**config.mk**
```make
export PLATFORM = ihp-sg13g2
export DESIGN_NAME = level_sequencer
export DESIGN_NICKNAME = d
export VERILOG_FILES = /design/src/rtl/game_pkg.sv /design/src/rtl/button_edge_detector.sv /design/src/rtl/level_sequencer.sv
export SDC_FILE = /design/constraint.sdc
export NUM_CORES = 1
export LEC_CHECK = 0
export CORE_MARGIN = 20
export CORE_UTILIZATION = 35
export DETAILED_ROUTE_END_ITERATION = 6
export DONT_BUFFER_PORTS = 1
export MAX_ROUTING_LAYER = Metal4
export PLACE_DENSITY = 0.56
export SLEW_MARGIN = 20
export SYNTH_ARGS = -nofsm -noshare
export SYNTH_HDL_FRONTEND = slang
export SYNTH_SLANG_ARGS = --single-unit
export TNS_END_PERCENT = 10
```
**constraint.sdc**
```tcl
create_clock -name vga_clock -period 1.8 [get_ports vga_clock]
set_clock_uncertainty 0.15 [all_clocks]
set_input_delay 0.09 -clock vga_clock [delete_from_list [all_inputs] [get_ports vga_clock]]
set_output_delay 0.09 -clock vga_clock [all_outputs]
set_load 0.01 [all_outputs]
```
**src/rtl/game_pkg.sv**
```systemverilog
// Shared game-flow types and constants for the level sequencer.
package game_pkg;

  // Encoded game-flow state; also exported for the banner display.
  typedef enum logic [2:0] {
    IDLE      = 3'd0,
    LOAD      = 3'd1,
    PLAY      = 3'd2,
    WIN_HOLD  = 3'd3,
    LOSE_HOLD = 3'd4,
    GAME_OVER = 3'd5,
    VICTORY   = 3'd6
  } game_state_t;

  // Two-second banner hold at the 25 MHz pixel clock.
  localparam int PAUSE_2S_25MHZ = 50_000_000;

  function automatic int imax(input int a, input int b);
    return (a > b) ? a : b;
  endfunction

endpackage

```
**src/rtl/button_edge_detector.sv**
```systemverilog
// Two-flop synchroniser plus registered rising-edge pulse for a push button.
// The pulse appears 3 clocks after the raw input rises and is one clock wide.
module button_edge_detector (
  input  logic vga_clock,
  input  logic reset,
  input  logic button,
  output logic rise
);

  logic sync1, sync2, sync3;

  // Synchronise, keep one delayed copy, and register the 0->1 transition.
  always_ff @(posedge vga_clock or negedge reset) begin
    if (!reset) begin
      sync1 <= 1'b0;
      sync2 <= 1'b0;
      sync3 <= 1'b0;
      rise  <= 1'b0;
    end else begin
      sync1 <= button;
      sync2 <= sync1;
      sync3 <= sync2;
      rise  <= sync2 & ~sync3;
    end
  end

endmodule

```
**src/rtl/level_sequencer.sv**
```systemverilog
// Game-flow controller: picks the active level, releases only its reset,
// and turns win/lose flags into lives accounting, banner holds and advance.
// Optional feature: define LEVEL_SEQUENCER_SKIP_EN to add skip_button, whose
// edge in PLAY acts as a win of the active level.
module level_sequencer
  import game_pkg::*;
#(
  parameter int NUM_LEVELS   = 3,
  parameter int LIVES        = 3,
  parameter int LIVES_W      = 2,
  parameter int LOAD_CYCLES  = 2,
  parameter int PAUSE_CYCLES = PAUSE_2S_25MHZ,
  localparam int SEL_W       = (NUM_LEVELS > 1) ? $clog2(NUM_LEVELS) : 1,
  localparam int TIMER_W     = imax(1, $clog2(imax(PAUSE_CYCLES, LOAD_CYCLES)))
) (
  input  logic                  vga_clock,
  input  logic                  reset,
  input  logic                  start_button,
`ifdef LEVEL_SEQUENCER_SKIP_EN
  input  logic                  skip_button,
`endif
  input  logic [NUM_LEVELS-1:0] level_win,
  input  logic [NUM_LEVELS-1:0] level_lose,
  output logic [NUM_LEVELS-1:0] level_reset_n,
  output logic [SEL_W-1:0]      level_sel,
  output logic                  play_enable,
  output logic [LIVES_W-1:0]    lives,
  output logic [2:0]            game_state
);

  localparam logic [TIMER_W-1:0] LOAD_LAST  = TIMER_W'(LOAD_CYCLES - 1);
  localparam logic [TIMER_W-1:0] PAUSE_LAST = TIMER_W'(PAUSE_CYCLES - 1);
  localparam logic [SEL_W-1:0]   SEL_LAST   = SEL_W'(NUM_LEVELS - 1);
  localparam logic [LIVES_W-1:0] LIVES_INIT = LIVES_W'(LIVES);

  game_state_t          state, state_nxt;
  logic [SEL_W-1:0]     sel_nxt;
  logic [LIVES_W-1:0]   lives_nxt;
  logic [TIMER_W-1:0]   timer, timer_nxt;
  logic                 start_rise;
  logic                 win_play, lose_play;
  logic [NUM_LEVELS-1:0] rst_vec_nxt;
  logic                 live_nxt;

  button_edge_detector u_start (
    .vga_clock (vga_clock),
    .reset     (reset),
    .button    (start_button),
    .rise      (start_rise)
  );

  // Only the active level's flags matter; every other bit is ignored.
`ifdef LEVEL_SEQUENCER_SKIP_EN
  logic skip_rise;

  button_edge_detector u_skip (
    .vga_clock (vga_clock),
    .reset     (reset),
    .button    (skip_button),
    .rise      (skip_rise)
  );

  assign win_play = level_win[level_sel] | skip_rise;
`else
  assign win_play = level_win[level_sel];
`endif
  assign lose_play = level_lose[level_sel];

  // Next-state, level/lives bookkeeping and the shared phase timer.
  always_comb begin
    state_nxt = state;
    sel_nxt   = level_sel;
    lives_nxt = lives;
    timer_nxt = timer + TIMER_W'(1);
    case (state)
      IDLE, GAME_OVER, VICTORY: begin
        timer_nxt = '0;
        if (start_rise) begin
          state_nxt = LOAD;
          sel_nxt   = '0;
          lives_nxt = LIVES_INIT;
        end
      end
      LOAD: begin
        if (timer == LOAD_LAST) state_nxt = PLAY;
      end
      PLAY: begin
        timer_nxt = '0;
        // Win takes priority over a simultaneous lose.
        if (win_play)       state_nxt = WIN_HOLD;
        else if (lose_play) state_nxt = LOSE_HOLD;
      end
      WIN_HOLD: begin
        if (timer == PAUSE_LAST) begin
          if (level_sel == SEL_LAST) begin
            state_nxt = VICTORY;
          end else begin
            state_nxt = LOAD;
            sel_nxt   = level_sel + SEL_W'(1);
          end
        end
      end
      LOSE_HOLD: begin
        if (timer == PAUSE_LAST) begin
          // Guard against zero as well so lives can never wrap.
          if (lives <= LIVES_W'(1)) begin
            state_nxt = GAME_OVER;
            lives_nxt = '0;
          end else begin
            state_nxt = LOAD;
            lives_nxt = lives - LIVES_W'(1);
          end
        end
      end
      default: begin
        state_nxt = IDLE;
        timer_nxt = '0;
      end
    endcase
    if (state_nxt != state) timer_nxt = '0;
  end

  // Decode the reset vector from the next state so it lines up with state.
  // The level stays live through the holds so its last frame stays on screen.
  assign live_nxt = (state_nxt == PLAY) || (state_nxt == WIN_HOLD) ||
                    (state_nxt == LOSE_HOLD);

  for (genvar i = 0; i < NUM_LEVELS; i++) begin : g_rst
    assign rst_vec_nxt[i] = live_nxt && (sel_nxt == SEL_W'(i));
  end

  // Game-flow registers and registered per-level resets.
  always_ff @(posedge vga_clock or negedge reset) begin
    if (!reset) begin
      state         <= IDLE;
      level_sel     <= '0;
      lives         <= LIVES_INIT;
      timer         <= '0;
      level_reset_n <= '0;
    end else begin
      state         <= state_nxt;
      level_sel     <= sel_nxt;
      lives         <= lives_nxt;
      timer         <= timer_nxt;
      level_reset_n <= rst_vec_nxt;
    end
  end

  assign play_enable = (state == PLAY);
  assign game_state  = state;

endmodule
```
# Word-level counts from Yosys, hierarchy flattened
# Index checks and enable logic that the tools add are counted.
# classes
n_addsub	3
n_bitwise	2
eq_ne	17
n_lt_le_gt_ge	2
mux	23
n_reduce_logical	11
# op_table
operator	n
2-to-1 mux 26 bit	2
adder 26 x 1 -> 26 bit (second input constant)	1
equality test 26 x 1 -> 1 bit (second input constant)	1
equality test 26 bit (second input constant)	1
2-to-1 mux 3 bit	8
case mux 3 bit (5 select lines)	1
equality test 3 x 2 -> 1 bit (second input constant)	4
equality test 3 bit (second input constant)	4
2-to-1 mux 2 bit	6
case mux 2 bit (2 select lines)	2
OR reduction 3 bit	2
binary-select mux 1 bit (select 2 bit)	2
equality test 2 bit (second input constant)	2
equality test 3 x 1 -> 1 bit (second input constant)	1
logical AND 1 bit	3
logical NOT 3 bit	1
< comparator 2 x 3 -> 1 bit (second input constant)	1
!= test 3 bit	1
AND reduction 3 bit	1
adder 2 x 1 -> 2 bit (second input constant)	1
equality test 2 x 1 -> 1 bit (second input constant)	1
<= comparator 2 x 1 -> 1 bit (second input constant)	1
logical NOT 2 bit	1
logical OR 1 bit	2
other kinds (7)	8
# word_totals
wordCells	67
output_inout_bits	11
register_bits	40

# Depth between registers and ports, before layout
# Gate-level depths: netlist (run 1).
# depth
depth_word	9
ltp_mapped	9

# Hierarchy
# A second synthesis (run 1) with hierarchy kept.
# hier_totals
hier_cells	219
hier_area_um2	3782.9
# modules_own_cells
mod	instances	area_each_um2	seq_area_each_um2	cells_each
level_sequencer	1	3574.3	1763.6	214
button_edge_detector	1	208.7	196.0	5

# Worst setup path before layout (run 1)
# No wires, ideal clock.
# synth_path
kind	reg-to-reg
startpoint	reg timer[0]
endpoint	reg timer[14]
t_required_ns	1.530
n_path_buf	1
arrival_time_ns	1.346
setup_slack_ns	0.184
setup_ns	0.120
path_stages_with_launch	9
synth_period_minus_slack_ns	1.616
cell_sequence	dfrbpq_1 nand4_1 or3_1 nor4_2 a21o_2 nand3_1 mux2_2 buf_8 nor2_2
# synth_between
elab_chain_cells	5
word_cells_on_any_way	10
# synth_lines
item	line	text
from (decl)	level_sequencer.sv:39	logic [TIMER_W-1:0] timer, timer_nxt;
from (signal assigned)	level_sequencer.sv:144	timer <= timer_nxt;
parallel branches: the longest is 4 deep, another holds adder 26 x 1 -> 26 bit	--	
2-to-1 mux 26 bit *	level_sequencer.sv:120	if (state_nxt != state) timer_nxt = '0;
via timer_nxt[14]	level_sequencer.sv:39	
# Mark *: on every way through the listed nets, which the timed path passes.
# A chain may end at the register's enable or synchronous reset.

# Worst setup path after layout (run 1)
# layout_path
startpoint	reg timer[3]
endpoint	reg timer[21]
# Same word-level chain as after synthesis.

==> impl_results.md, run 1 <==
* Outcome: finished, final reports clean
* Clock transition time at the flip-flop clock pins of the worst setup and hold paths at 0.04 ns
* Total leakage power at 0.419 uW
* Final layout net count at 266
* Maxcap violations at 0
* Sequential area share after synthesis at 50.7%
* Max-slew headroom at 89.0%
* Clock root buffer: buf_4
* Max Buffers Root-to-Sink at 2
* Floorplan Core Area at 0.0107 mm2
* Initial antenna violation count at 0
* Clock Latency Late Sink at 0.23 ns
* Worst path arrival time at 1.66 ns
* Worst path required time at 1.76 ns
* Inserted Diodes at 0
* Max-slew violation count at 0
* Pins over their fanout limit at 0
* Routed wire length at 6550 um
* Number of vias per cell at 6.37
* Number of failing hold endpoints at the final stage at 0
* Horiz. Die Dim at 145 um
* Clock tree from TritonCTS: built
* Largest area contributor in the netlist: dfrbpq_1
* Power per cell area at 533 mW/mm2
* Top cell types by occurrence after synthesis: dfrbpq_1, nor2_1, nand2_1, xor2_1
* Area grow syn2layout at 7.84%
* Number of buffers inserted during clock tree synthesis at 9
* Initial core utilization at 36.2%
* Gate Count Post-Synth at 223
* Cell with the most instances after synthesis: dfrbpq_1
* Endpoint type of the worst setup path: flop
* Ranking of synthesized cells by area: dfrbpq_1, xor2_1, nor2_1
* Slew at the pin closest to its max-slew limit at 0.276 ns
* Maximum number of pins on one net before global-route repair at 41
* Final-layout setup total negative slack at 0 ns
* All-Layer GR Usage at 5.98%
* Post-synthesis sequential element count at 40
* Synth warnings at 1
* Period Utilization, post-route at 94.3%
* Die Height at 145 um
* Global-route wire length before repair at 9950 um
* Distinct cells, synth at 35
* Hold WC Path Type: input pin to flop
* Wirelength per Cell at 25.7 um
* Avg Cell Area, Syn at 17.3 um2
* Clock sinks at 40
* Clock H-tree levels at 3
* Total iterations of the first detailed-routing run at 4
* Num ports at 20
* Number of tap instances at 0
* CP Max Fanout at 4
* Vias in the first global route at 1590
* Net count after synthesis at 232
* Total gr overflow at 0
* Startpoint-to-endpoint class of the critical path: flop to flop
* Count of input and output buffers at 0
* DPL Wire Length at 4560 um
* CP startpoint kind: flop
* Area of the mapped netlist at 0.00386 mm2
* Number of DRC markers after the initial detailed-route iteration at 136
* Maximum operating frequency at 589 MHz
* Area share of the leading cell type in the synthesized netlist at 50.7%
* Fraction of layout instances using a drive strength above 1 at 12.5%
* Setup violators final at 0
* Final Core Density at 39.0%
* Antenna-violating nets left at 0
* Vias at 1625
* Prevailing post-synth register cell: dfrbpq_1
* Number of DRC violations after detailed routing at 0
* Final GP Congestion at 0.656
* Die Outline Area at 0.0210 mm2
* Time the worst path needs with I/O delays and setup at 1.70 ns
* Number of cell rows at 27
* IR Drop Worst-Case VDD at 0.00621 V
-- worst max-delay path, cell delays in order, from the launching register on --
cell      delay, ns
dfrbpq_1       0.23
nand4_1        0.13
buf_2          0.11
or3_1          0.17
nor4_2         0.15
a21o_2         0.16
nand3_1        0.09
mux2_2         0.20
buf_1          0.14
nor2_2         0.07
-- final timing paths --
kind	cells past startpoint	end	from	slack, ns
max in group asynchronous	4	timer[14]	reset	0.58
hold / removal	3	game_state[1]	level_lose[2]	0.02
setup reg to reg	9	timer[21]	timer[3]	0.10
setup / recovery	9	timer[21]	timer[3]	0.10
min in group asynchronous	2	timer[9]	reset	0.35
hold reg to reg	0	u_start.sync2	u_start.sync1	0.05
-- timing repair --
action,CTS,global route
setup endpoints to repair,0,15
resized for setup,0,0
hold endpoints to repair,41,0
hold buffers,2,0
setup buffers,0,2
-- registers in the layout, summed over array words and instances (netlist names) --
| register | flops |
|---|---|
| timer | 26 |
| u_start.rise | 1 |
| u_start.sync2 | 1 |
| game_state | 3 |
| level_reset_n | 3 |
| u_start.sync1 | 1 |
| level_sel | 2 |
| lives | 2 |
| u_start.sync3 | 1 |
-- kinds of logic (layout without fill, tap and decap cells) --
family	Yosys count	in the layout	synth area share [%]
XOR/XNOR	24	24	9.01
multiplexers	4	4	1.92
buffers and inverters	13	45	2.49
flip-flops	40	40	50.7
AND/OR/NAND/NOR	122	122	30.5
AO/OA/AOI/OAI	20	20	5.40
-- area by class of cell --
class	count	area, um2
fill	677	6510
sequential	40	1960
multi-input combinational	170	1810
timing repair buffer	27	220
clock buffer	9	131
inverter	9	49.0
-- per-stage QoR --
step / cells / area, um2 / power (uW) / hold WS [ns] / setup WS, ns
floorplan: 223 / 3860 / 1710 / -0.0278 / 0.184
global placement: 235 / 3940 / 1830 / -0.0275 / 0.121
CTS: 246 / 4100 / 2230 / 0.0234 / 0.0580
global route: 255 / 4170 / 2340 / 0.0276 / -0.0111
detailed placement: 235 / 3940 / 1830 / -0.0276 / 0.0653
finish: 255 / 4170 / 2220 / 0.0210 / 0.102
-- report_power, final --
part           total (uW)  internal, uW  switching (uW)
clock network         379           183             195
registers            1340          1290            47.2
logic                 504           199             305
total                2220          1670             548
-- routing by layer --
layer   global-route usage (%)  wire [um]  part of all wire (%)  vias to the layer above
Metal2                    11.0       3470                    53                      748
Metal1                       -          -                     -                      861
Metal3                    6.70       2990                    46                       16
Metal4                       0         94                   1.4                        0
Metal5                       -          0                     0                        -
-- placed cells by master (no fill, tap or decap) --
cell type,instances
dfrbpq_1,40
nand2_1,17
nor4_2,5
buf_1,22
and2_1,5
nand3_1,10
mux2_1,3
nand3b_1,1
nand4_1,7
inv_1,9
nand2_2,1
nor2_1,25
xor2_1,14
or3_1,2
and4_1,2
xnor2_1,10
and2_2,1
nand2b_1,6
nor4_1,5
a21oi_1,9
and3_1,3
a22oi_1,3
or2_2,1
or4_1,1
nor2b_1,9
buf_2,3
dlygate4sd3_1,2
o21ai_1,3
or2_1,2
a21o_1,3
mux2_2,1
buf_4,9
nor3_1,9
nor2_2,10
a21o_2,1
a221oi_1,1
No activity file was read; power rests on OpenSTA's default activity.
==> run 2, diff against run 1 <==
Settings changed: ABC_AREA set to 1.
==> impl_results.md, run 2 <==
* Vias in the first global route at 1885 (was 1590)
* Total iterations of the first detailed-routing run at 4 (unchanged)
* Endpoint, Worst Hold: u_start.sync2 (was game_state[1])
* DPL Wire Length at 5110 um (was 4560 um)
* Vias at 1899 (was 1625)
* Wirelength per Cell at 22.4 um (was 25.7 um)
* Startpoint-to-endpoint class of the critical path: flop to flop (unchanged)
* Area grow syn2layout at 14.3% (was 7.84%)
* Max-slew headroom at 85.7% (was 89.0%)
* Power per cell area at 530 mW/mm2 (was 533 mW/mm2)
* Num ports at 20 (unchanged)
* Setup slack, reg-to-reg at -0.03 ns (was 0.10 ns)
* Top register by number of flip-flops: timer (unchanged)
* Power after layout at 2360 uW (was 2220 uW)
* Ranking of synthesized cells by area: dfrbpq_1, nor2_1, inv_1 (was dfrbpq_1, xor2_1, nor2_1)
* Number of failing hold endpoints at the final stage at 0 (unchanged)
* Wire length on Metal4 at 165 um (was 94 um)
* Period Utilization, post-route at 102% (was 94.3%)
* Number of vias per cell at 5.95 (was 6.37)
* Net count after synthesis at 277 (was 232)
* Distinct cells, synth at 23 (was 35)
* Maxcap violations at 0 (unchanged)
* Count of input and output buffers at 0 (unchanged)
* Clock H-tree levels at 3 (unchanged)
* Final instance count without filler cells at 319 (was 255)
* Number of cell instances on the worst register-to-register path at 13 (was 9)
* Total gr overflow at 0 (unchanged)
* Unrepaired setup endpoints after global routing: true
* Final layout net count at 330 (was 266)
* All-Layer GR Usage at 6.46% (was 5.98%)
* Post-Place Cells at 289 (was 235)
* Reg2reg start: timer[1] (was timer[3])
* Max-slew violation count at 0 (unchanged)
* Cell mode on critical path: nor3_2
* Synth warnings at 1 (unchanged)
* Avg Cell Area, Syn at 14.5 um2 (was 17.3 um2)
* Cells along the critical path: nand2_2, nor3_2, nand4_1, buf_2, nor3_2, nand3_1, buf_4, nor3_2, nand3_1, nor3_2, nand2_1, nand2_1, nor2b_1 (was nand4_1, buf_2, or3_1, nor4_2, a21o_2, nand3_1, mux2_2, buf_1, nor2_2)
* Sequential area share after synthesis at 50.3% (was 50.7%)
* Number of DRC violations after detailed routing at 0 (unchanged)
* Initial core utilization at 36.3% (was 36.2%)
* CP startpoint kind: flop (unchanged)
* Top cell types by occurrence after synthesis: nor2_1, inv_1, dfrbpq_1, nand2_1, nor3_1 (was dfrbpq_1, nor2_1, nand2_1, xor2_1)
* Maximum operating frequency at 547 MHz (was 589 MHz)
* Global-route wire length before repair at 11300 um (was 9950 um)
* Final GP Congestion at 0.571 (was 0.656)
* Number of buffers inserted during clock tree synthesis at 9 (unchanged)
* Clock sinks at 40 (unchanged)
* Clock tree from TritonCTS: built (unchanged)
* Fraction of layout instances using a drive strength above 1 at 16.9% (was 12.5%)
* Max Buffers Root-to-Sink at 2 (unchanged)
* Detailed-routing wirelength on Metal2 at 3840 um (was 3470 um)
* Prevailing post-synth register cell: dfrbpq_1 (unchanged)
* Metal3 wire length at 3150 um (was 2990 um)
* Violations in the final reports: negative setup slack
* Critical register-to-register path endpoint: timer[23] (was timer[21])
* Worst path required time at 1.75 ns (was 1.76 ns)
* Clock transition time at the flip-flop clock pins of the worst setup and hold paths at 0.04 ns (about the same)
* Outcome: finished with violations (was finished, final reports clean)
* Slew at the pin closest to its max-slew limit at 0.359 ns (was 0.276 ns)
* Final worst slack at -0.0295 ns (was 0.102 ns)
* Hold path depth at 0 (was 3)
* Setup violators final at 4 (was 0)
* Pins over their fanout limit at 0 (unchanged)
* Cell with the most instances after synthesis: nor2_1 (was dfrbpq_1)
* Clock Latency Late Sink at 0.23 ns (about the same)
* Floorplan Core Area at 0.0107 mm2 (about the same)
* Time the worst path needs with I/O delays and setup at 1.83 ns (was 1.70 ns)
* Gate Count Post-Synth at 268 (was 223)
* Final std cell area, no fill at 0.00446 mm2 (was 0.00417 mm2)
* Number of tap instances at 0 (unchanged)
* Die Outline Area at 0.0212 mm2 (was 0.0210 mm2)
* Crit path largest cell delay at 0.20 ns (was 0.23 ns)
* Largest register FFs at 26 (unchanged)
* Area share of the leading cell type in the synthesized netlist at 50.3% (was 50.7%)
* Antenna-violating nets left at 0 (unchanged)
* Routed wire length at 7160 um (was 6550 um)
* Hold WC Path Type: flop to flop (was input pin to flop)
* Die Height at 146 um (was 145 um)
* Total leakage power at 0.403 uW (was 0.419 uW)
* Inserted Diodes at 0 (unchanged)
* Worst path arrival time at 1.78 ns (was 1.66 ns)
* Horiz. Die Dim at 146 um (was 145 um)
* Worst-path cell with the longest stage delay: dfrbpq_2 (was dfrbpq_1)
* Worst hold path startpoint: u_start.sync1 (was level_lose[2])
* Number of cell rows at 27 (unchanged)
* IR Drop Worst-Case VDD at 0.00838 V (was 0.00621 V)
* Initial antenna violation count at 0 (unchanged)
* Commonest cells after routing, fill and taps aside: nor2_1, inv_1, buf_1, dfrbpq_1, nand2_1 (was dfrbpq_1, nor2_1, buf_1)
* Post-placement cell area at 0.00406 mm2 (was 0.00394 mm2)
* Area of the mapped netlist at 0.00390 mm2 (was 0.00386 mm2)
* Number of DRC markers after the initial detailed-route iteration at 93 (was 136)
* Largest area contributor in the netlist: dfrbpq_1 (unchanged)
* Post-synthesis sequential element count at 40 (unchanged)
* Clock root buffer: buf_4 (unchanged)
* Maximum number of pins on one net before global-route repair at 41 (unchanged)
* Leading cell type in the layout, fill and taps excluded: nor2_1 (was dfrbpq_1)
* Endpoint type of the worst setup path: flop (unchanged)
* CP Max Fanout at 4 (unchanged)
[run 2: changes by cell type after synthesis, moves of 8 or more]
cell and delta:
inv_1 +33, nand2_1 +8, nor2_1 +20, nor3_1 +14
nor3_2 +12, o21ai_1 +8, xnor2_1 -10, xor2_1 -14
[run 2: worst max-delay path: cells and delay by family, from the launching register on]
family	cells	cell delay, ns
buffers and inverters	2	0.23
AND/OR/NAND/NOR	11	1.14
flip-flops	1	0.20
[run 2: worst max-delay path by stage]
stage                     slack, ns         to  cells after the start       from
after floorplan                0.07  timer[21]                     12   timer[0]
after global placement         0.03  timer[12]                     13  timer[13]
after detailed placement      0.003  timer[12]                     14   timer[3]
after CTS                     0.003  timer[15]                     14   timer[3]
after global routing          -0.18  timer[23]                     13   timer[1]
final                         -0.03  timer[23]                     13   timer[1]
[run 2: metrics by stage]
| stage | TNS, ns | utilization [%] | hold slack (ns) | setup WS (ns) |
|---|---|---|---|---|
| after global placement | 0 | 37.8 | -0.0276 | 0.0337 |
| after floorplan | 0 | - | -0.0278 | 0.0693 |
| after global routing | -2.07 | 41.6 | 0.0496 | -0.179 |
| final | -0.0830 | 41.6 | 0.0464 | -0.0295 |
| after CTS | 0 | 39.6 | 0.0402 | 0.00276 |
| after detailed placement | 0 | 37.8 | -0.0275 | 0.00251 |
[run 2: power breakdown]
group	total (uW)	internal [uW]	switching, uW
logic	648	254	393
registers	1330	1300	32.6
clock network	381	183	197
[run 2: cells by family (layout without fill, tap and decap cells)]
family / count (synthesis) / count (layout) / share of synthesized area, %
compound gates: 22 / 22 / 5.35
buf+inv: 45 / 96 / 6.51
flops: 40 / 40 / 50.3
simple gates: 161 / 161 / 37.9
[run 2: metal layers]
layer / global-route usage (%) / share of wire (%) / vias to the layer above
Metal3: 7.37 / 44 / 27
Metal1: - / - / 1015
Metal2: 11.7 / 54 / 857
Metal5: - / 0 / -
Metal4: 0 / 2.3 / 0
[run 2: final cells by class]
type	instances	area (um2)
multi-input combinational	183	1720
inverter	44	258
fill	693	6270
clock buffer	9	131
sequential	40	1970
timing repair buffer	43	381
[run 2: timing repair]
item / in CTS / in global routing
endpoints found under the setup margin: 8 / 18
hold buffers: 2 / 0
setup buffers: 2 / 10
pin swaps: 3 / 16
hold endpoints to repair: 41 / 0
resized for setup: 2 / 17
==> run 3, diff against run 2 <==
Settings changed: BUFFER_PORTS_ARGS set to -buffer_cell sg13g2_buf_4, DONT_BUFFER_PORTS 1 to not set, PLACE_DENSITY 0.56 to 0.58.
==> impl_results.md, run 3 (synthesized netlist as in run 2, its figures left out) <==
* Pins over their fanout limit at 0 (unchanged)
* Endpoint type of the worst setup path: flop (unchanged)
* Setup slack after placement at 0.0235 ns (was 0.00251 ns)
* Crit path from: timer[1] (unchanged)
* Die Outline Area at 0.0212 mm2 (unchanged)
* Final GP Congestion at 0.574 (was 0.571)
* Horiz. Die Dim at 146 um (unchanged)
* Violations in the final reports: negative setup slack (unchanged)
* Final instance count without filler cells at 340 (was 319)
* Hold path depth at 0 (unchanged)
* Wire length on Metal4 at 131 um (was 165 um)
* Worst path required time at 1.75 ns (about the same)
* Switching pwr at 645 uW (was 623 uW)
* Number of buffers inserted during clock tree synthesis at 9 (unchanged)
* Clock tree from TritonCTS: built (unchanged)
* Number of DRC markers after the initial detailed-route iteration at 69 (was 93)
* Unrepaired setup endpoints after global routing: true (unchanged)
* Clock sinks at 40 (unchanged)
* Leading cell type in the layout, fill and taps excluded: nor2_1 (unchanged)
* Final std cell area, no fill at 0.00472 mm2 (was 0.00446 mm2)
* Post-placement cell area at 0.00437 mm2 (was 0.00406 mm2)
* Clock root buffer: buf_4 (unchanged)
* Hold WC Path Type: flop to flop (unchanged)
* Number of DRC violations after detailed routing at 0 (unchanged)
* Number of failing hold endpoints at the final stage at 0 (unchanged)
* Power per cell area at 515 mW/mm2 (was 530 mW/mm2)
* Vias in the first global route at 1988 (was 1885)
* Relative contribution of sequential cells to total power at 55.0% (was 56.5%)
* Initial core utilization at 36.3% (unchanged)
* Setup slack, reg-to-reg at -0.03 ns (about the same)
* Total iterations of the first detailed-routing run at 6 (was 4)
* Metal3 wire length at 3240 um (was 3150 um)
* CP Max Fanout at 4 (unchanged)
* Antenna-violating nets left at 0 (unchanged)
* Total gr overflow at 0 (unchanged)
* Worst path arrival time at 1.78 ns (about the same)
* Outcome: finished with violations (unchanged)
* Switching part of the total at 26.6% (was 26.4%)
* Number of tap instances at 0 (unchanged)
* Final Core Density at 44.0% (was 41.6%)
* All-Layer GR Usage at 6.61% (was 6.46%)
* Vias at 1963 (was 1899)
* Final worst slack at -0.0264 ns (was -0.0295 ns)
* Clock H-tree levels at 3 (unchanged)
* Worst hold path startpoint: u_start.sync1 (unchanged)
* Post-Place Cells at 312 (was 289)
* Num ports at 20 (unchanged)
* Count of input and output buffers at 19 (was 0)
* Max-slew headroom at 88.8% (was 85.7%)
* Startpoint-to-endpoint class of the critical path: flop to flop (unchanged)
* Total leakage power at 0.393 uW (was 0.403 uW)
* Layout filler cell count at 678 (was 693)
* Maximum operating frequency at 548 MHz (was 547 MHz)
* Clock Power Share at 15.6% (was 16.1%)
* Endpoint, Worst Hold: u_start.sync2 (unchanged)
* Combinational Power Share at 29.5% (was 27.4%)
* IR Drop Worst-Case VDD at 0.00255 V (was 0.00838 V)
* Number of cell rows at 27 (unchanged)
* Maxcap violations at 0 (unchanged)
* DPL Wire Length at 5570 um (was 5110 um)
* Clock transition time at the flip-flop clock pins of the worst setup and hold paths at 0.04 ns (about the same)
* Final layout net count at 351 (was 330)
* Floorplan Core Area at 0.0107 mm2 (unchanged)
* Fraction of layout instances using a drive strength above 1 at 21.2% (was 16.9%)
* Number of vias per cell at 5.77 (was 5.95)
* Maximum number of pins on one net before global-route repair at 9 (was 41)
* Number of cell instances on the worst register-to-register path at 11 (was 13)
* Reg2reg start: timer[1] (unchanged)
* Routed wire length at 7310 um (was 7160 um)
* CP startpoint kind: flop (unchanged)
* Total internal power at 1780 uW (was 1740 uW)
* Initial antenna violation count at 0 (unchanged)
* Detailed-routing wirelength on Metal2 at 3940 um (was 3840 um)
* Max Buffers Root-to-Sink at 2 (unchanged)
* Area grow syn2layout at 20.9% (was 14.3%)
* Clock Latency Late Sink at 0.23 ns (about the same)
* Critical register-to-register path endpoint: timer[23] (unchanged)
* Period Utilization, post-route at 101% (was 102%)
* Largest register FFs at 26 (unchanged)
* Commonest cells after routing, fill and taps aside: nor2_1, inv_1, buf_1 (was nor2_1, inv_1, buf_1, dfrbpq_1, nand2_1)
* Global-route wire length before repair at 11400 um (was 11300 um)
* Max-slew violation count at 0 (unchanged)
* Setup violators final at 1 (was 4)
* Wirelength per Cell at 21.5 um (was 22.4 um)
* Time the worst path needs with I/O delays and setup at 1.83 ns (about the same)
* Inserted Diodes at 0 (unchanged)
* Die Height at 146 um (unchanged)
* Slew at the pin closest to its max-slew limit at 0.282 ns (was 0.359 ns)
* Final-layout setup total negative slack at -0.0264 ns (was -0.0830 ns)
* Top register by number of flip-flops: timer (unchanged)
run 3: timing repair:
item | in CTS | in global routing
pin swaps | 1 | 11
resized for setup | 1 | 17
hold endpoints to repair | 5 | 0
hold buffers | 2 | 0
setup buffers | 1 | 16
endpoints found under the setup margin | 3 | 17
run 3: critical path, stage by stage, from the launching register on:
cell and delay (ns):
dfrbpq_2 0.19, nand2_2 0.06, nor3_2 0.10, nand4_1 0.15, nor3_2 0.13, nand3_1 0.17
nor3_2 0.18, nand3_1 0.16, nor3_2 0.17, nand2_1 0.10, nand2_1 0.05, nor2b_1 0.08
run 3: area by class of cell:
type | count | area (um2) | area share [%]
Inverter | 44 | 258 | 5.46
Clock buffer | 9 | 131 | 2.77
Multi-Input combinational cell | 183 | 1720 | 36.4
Sequential cell | 40 | 1970 | 41.7
Timing Repair Buffer | 64 | 644 | 13.7
run 3: metrics by stage:
stage / total power, uW / hold WS (ns)
floorplan: 1720 / -0.0278
finish: 2430 / 0.0450
global route: 2550 / 0.0554
global placement: 1990 / 0.0318
detailed placement: 1990 / 0.0321
CTS: 2380 / 0.0459
run 3: layer usage:
metal	GRT usage [%]	share of wire (%)	vias to the layer above
Metal1	-	-	1053
Metal2	11.4	54	887
Metal3	8.01	44	23
Metal4	0	1.8	0
Metal5	-	0	-
run 3: power groups by stage:
| stage | sequential [uW] | combinational (uW) | clock (uW) |
|---|---|---|---|
| 2_1_floorplan | 1360 | 360 | 0 |
| 3_3_place_gp | 1350 | 646 | 0 |
| 3_5_place_dp | 1350 | 643 | 0 |
| 4_1_cts | 1330 | 650 | 393 |
| 5_1_grt | 1340 | 787 | 421 |
| 6_report | 1340 | 715 | 378 |
run 3: worst max-delay path by stage:
stage / to / slack [ns] / cells after the start
2_1_floorplan: timer[21] / 0.07 / 12
3_3_place_gp: timer[17] / 0.04 / 14
3_5_place_dp: timer[21] / 0.02 / 14
4_1_cts: timer[22] / 0.006 / 14
5_1_grt: timer[23] / -0.16 / 11
6_report: timer[23] / -0.03 / 11
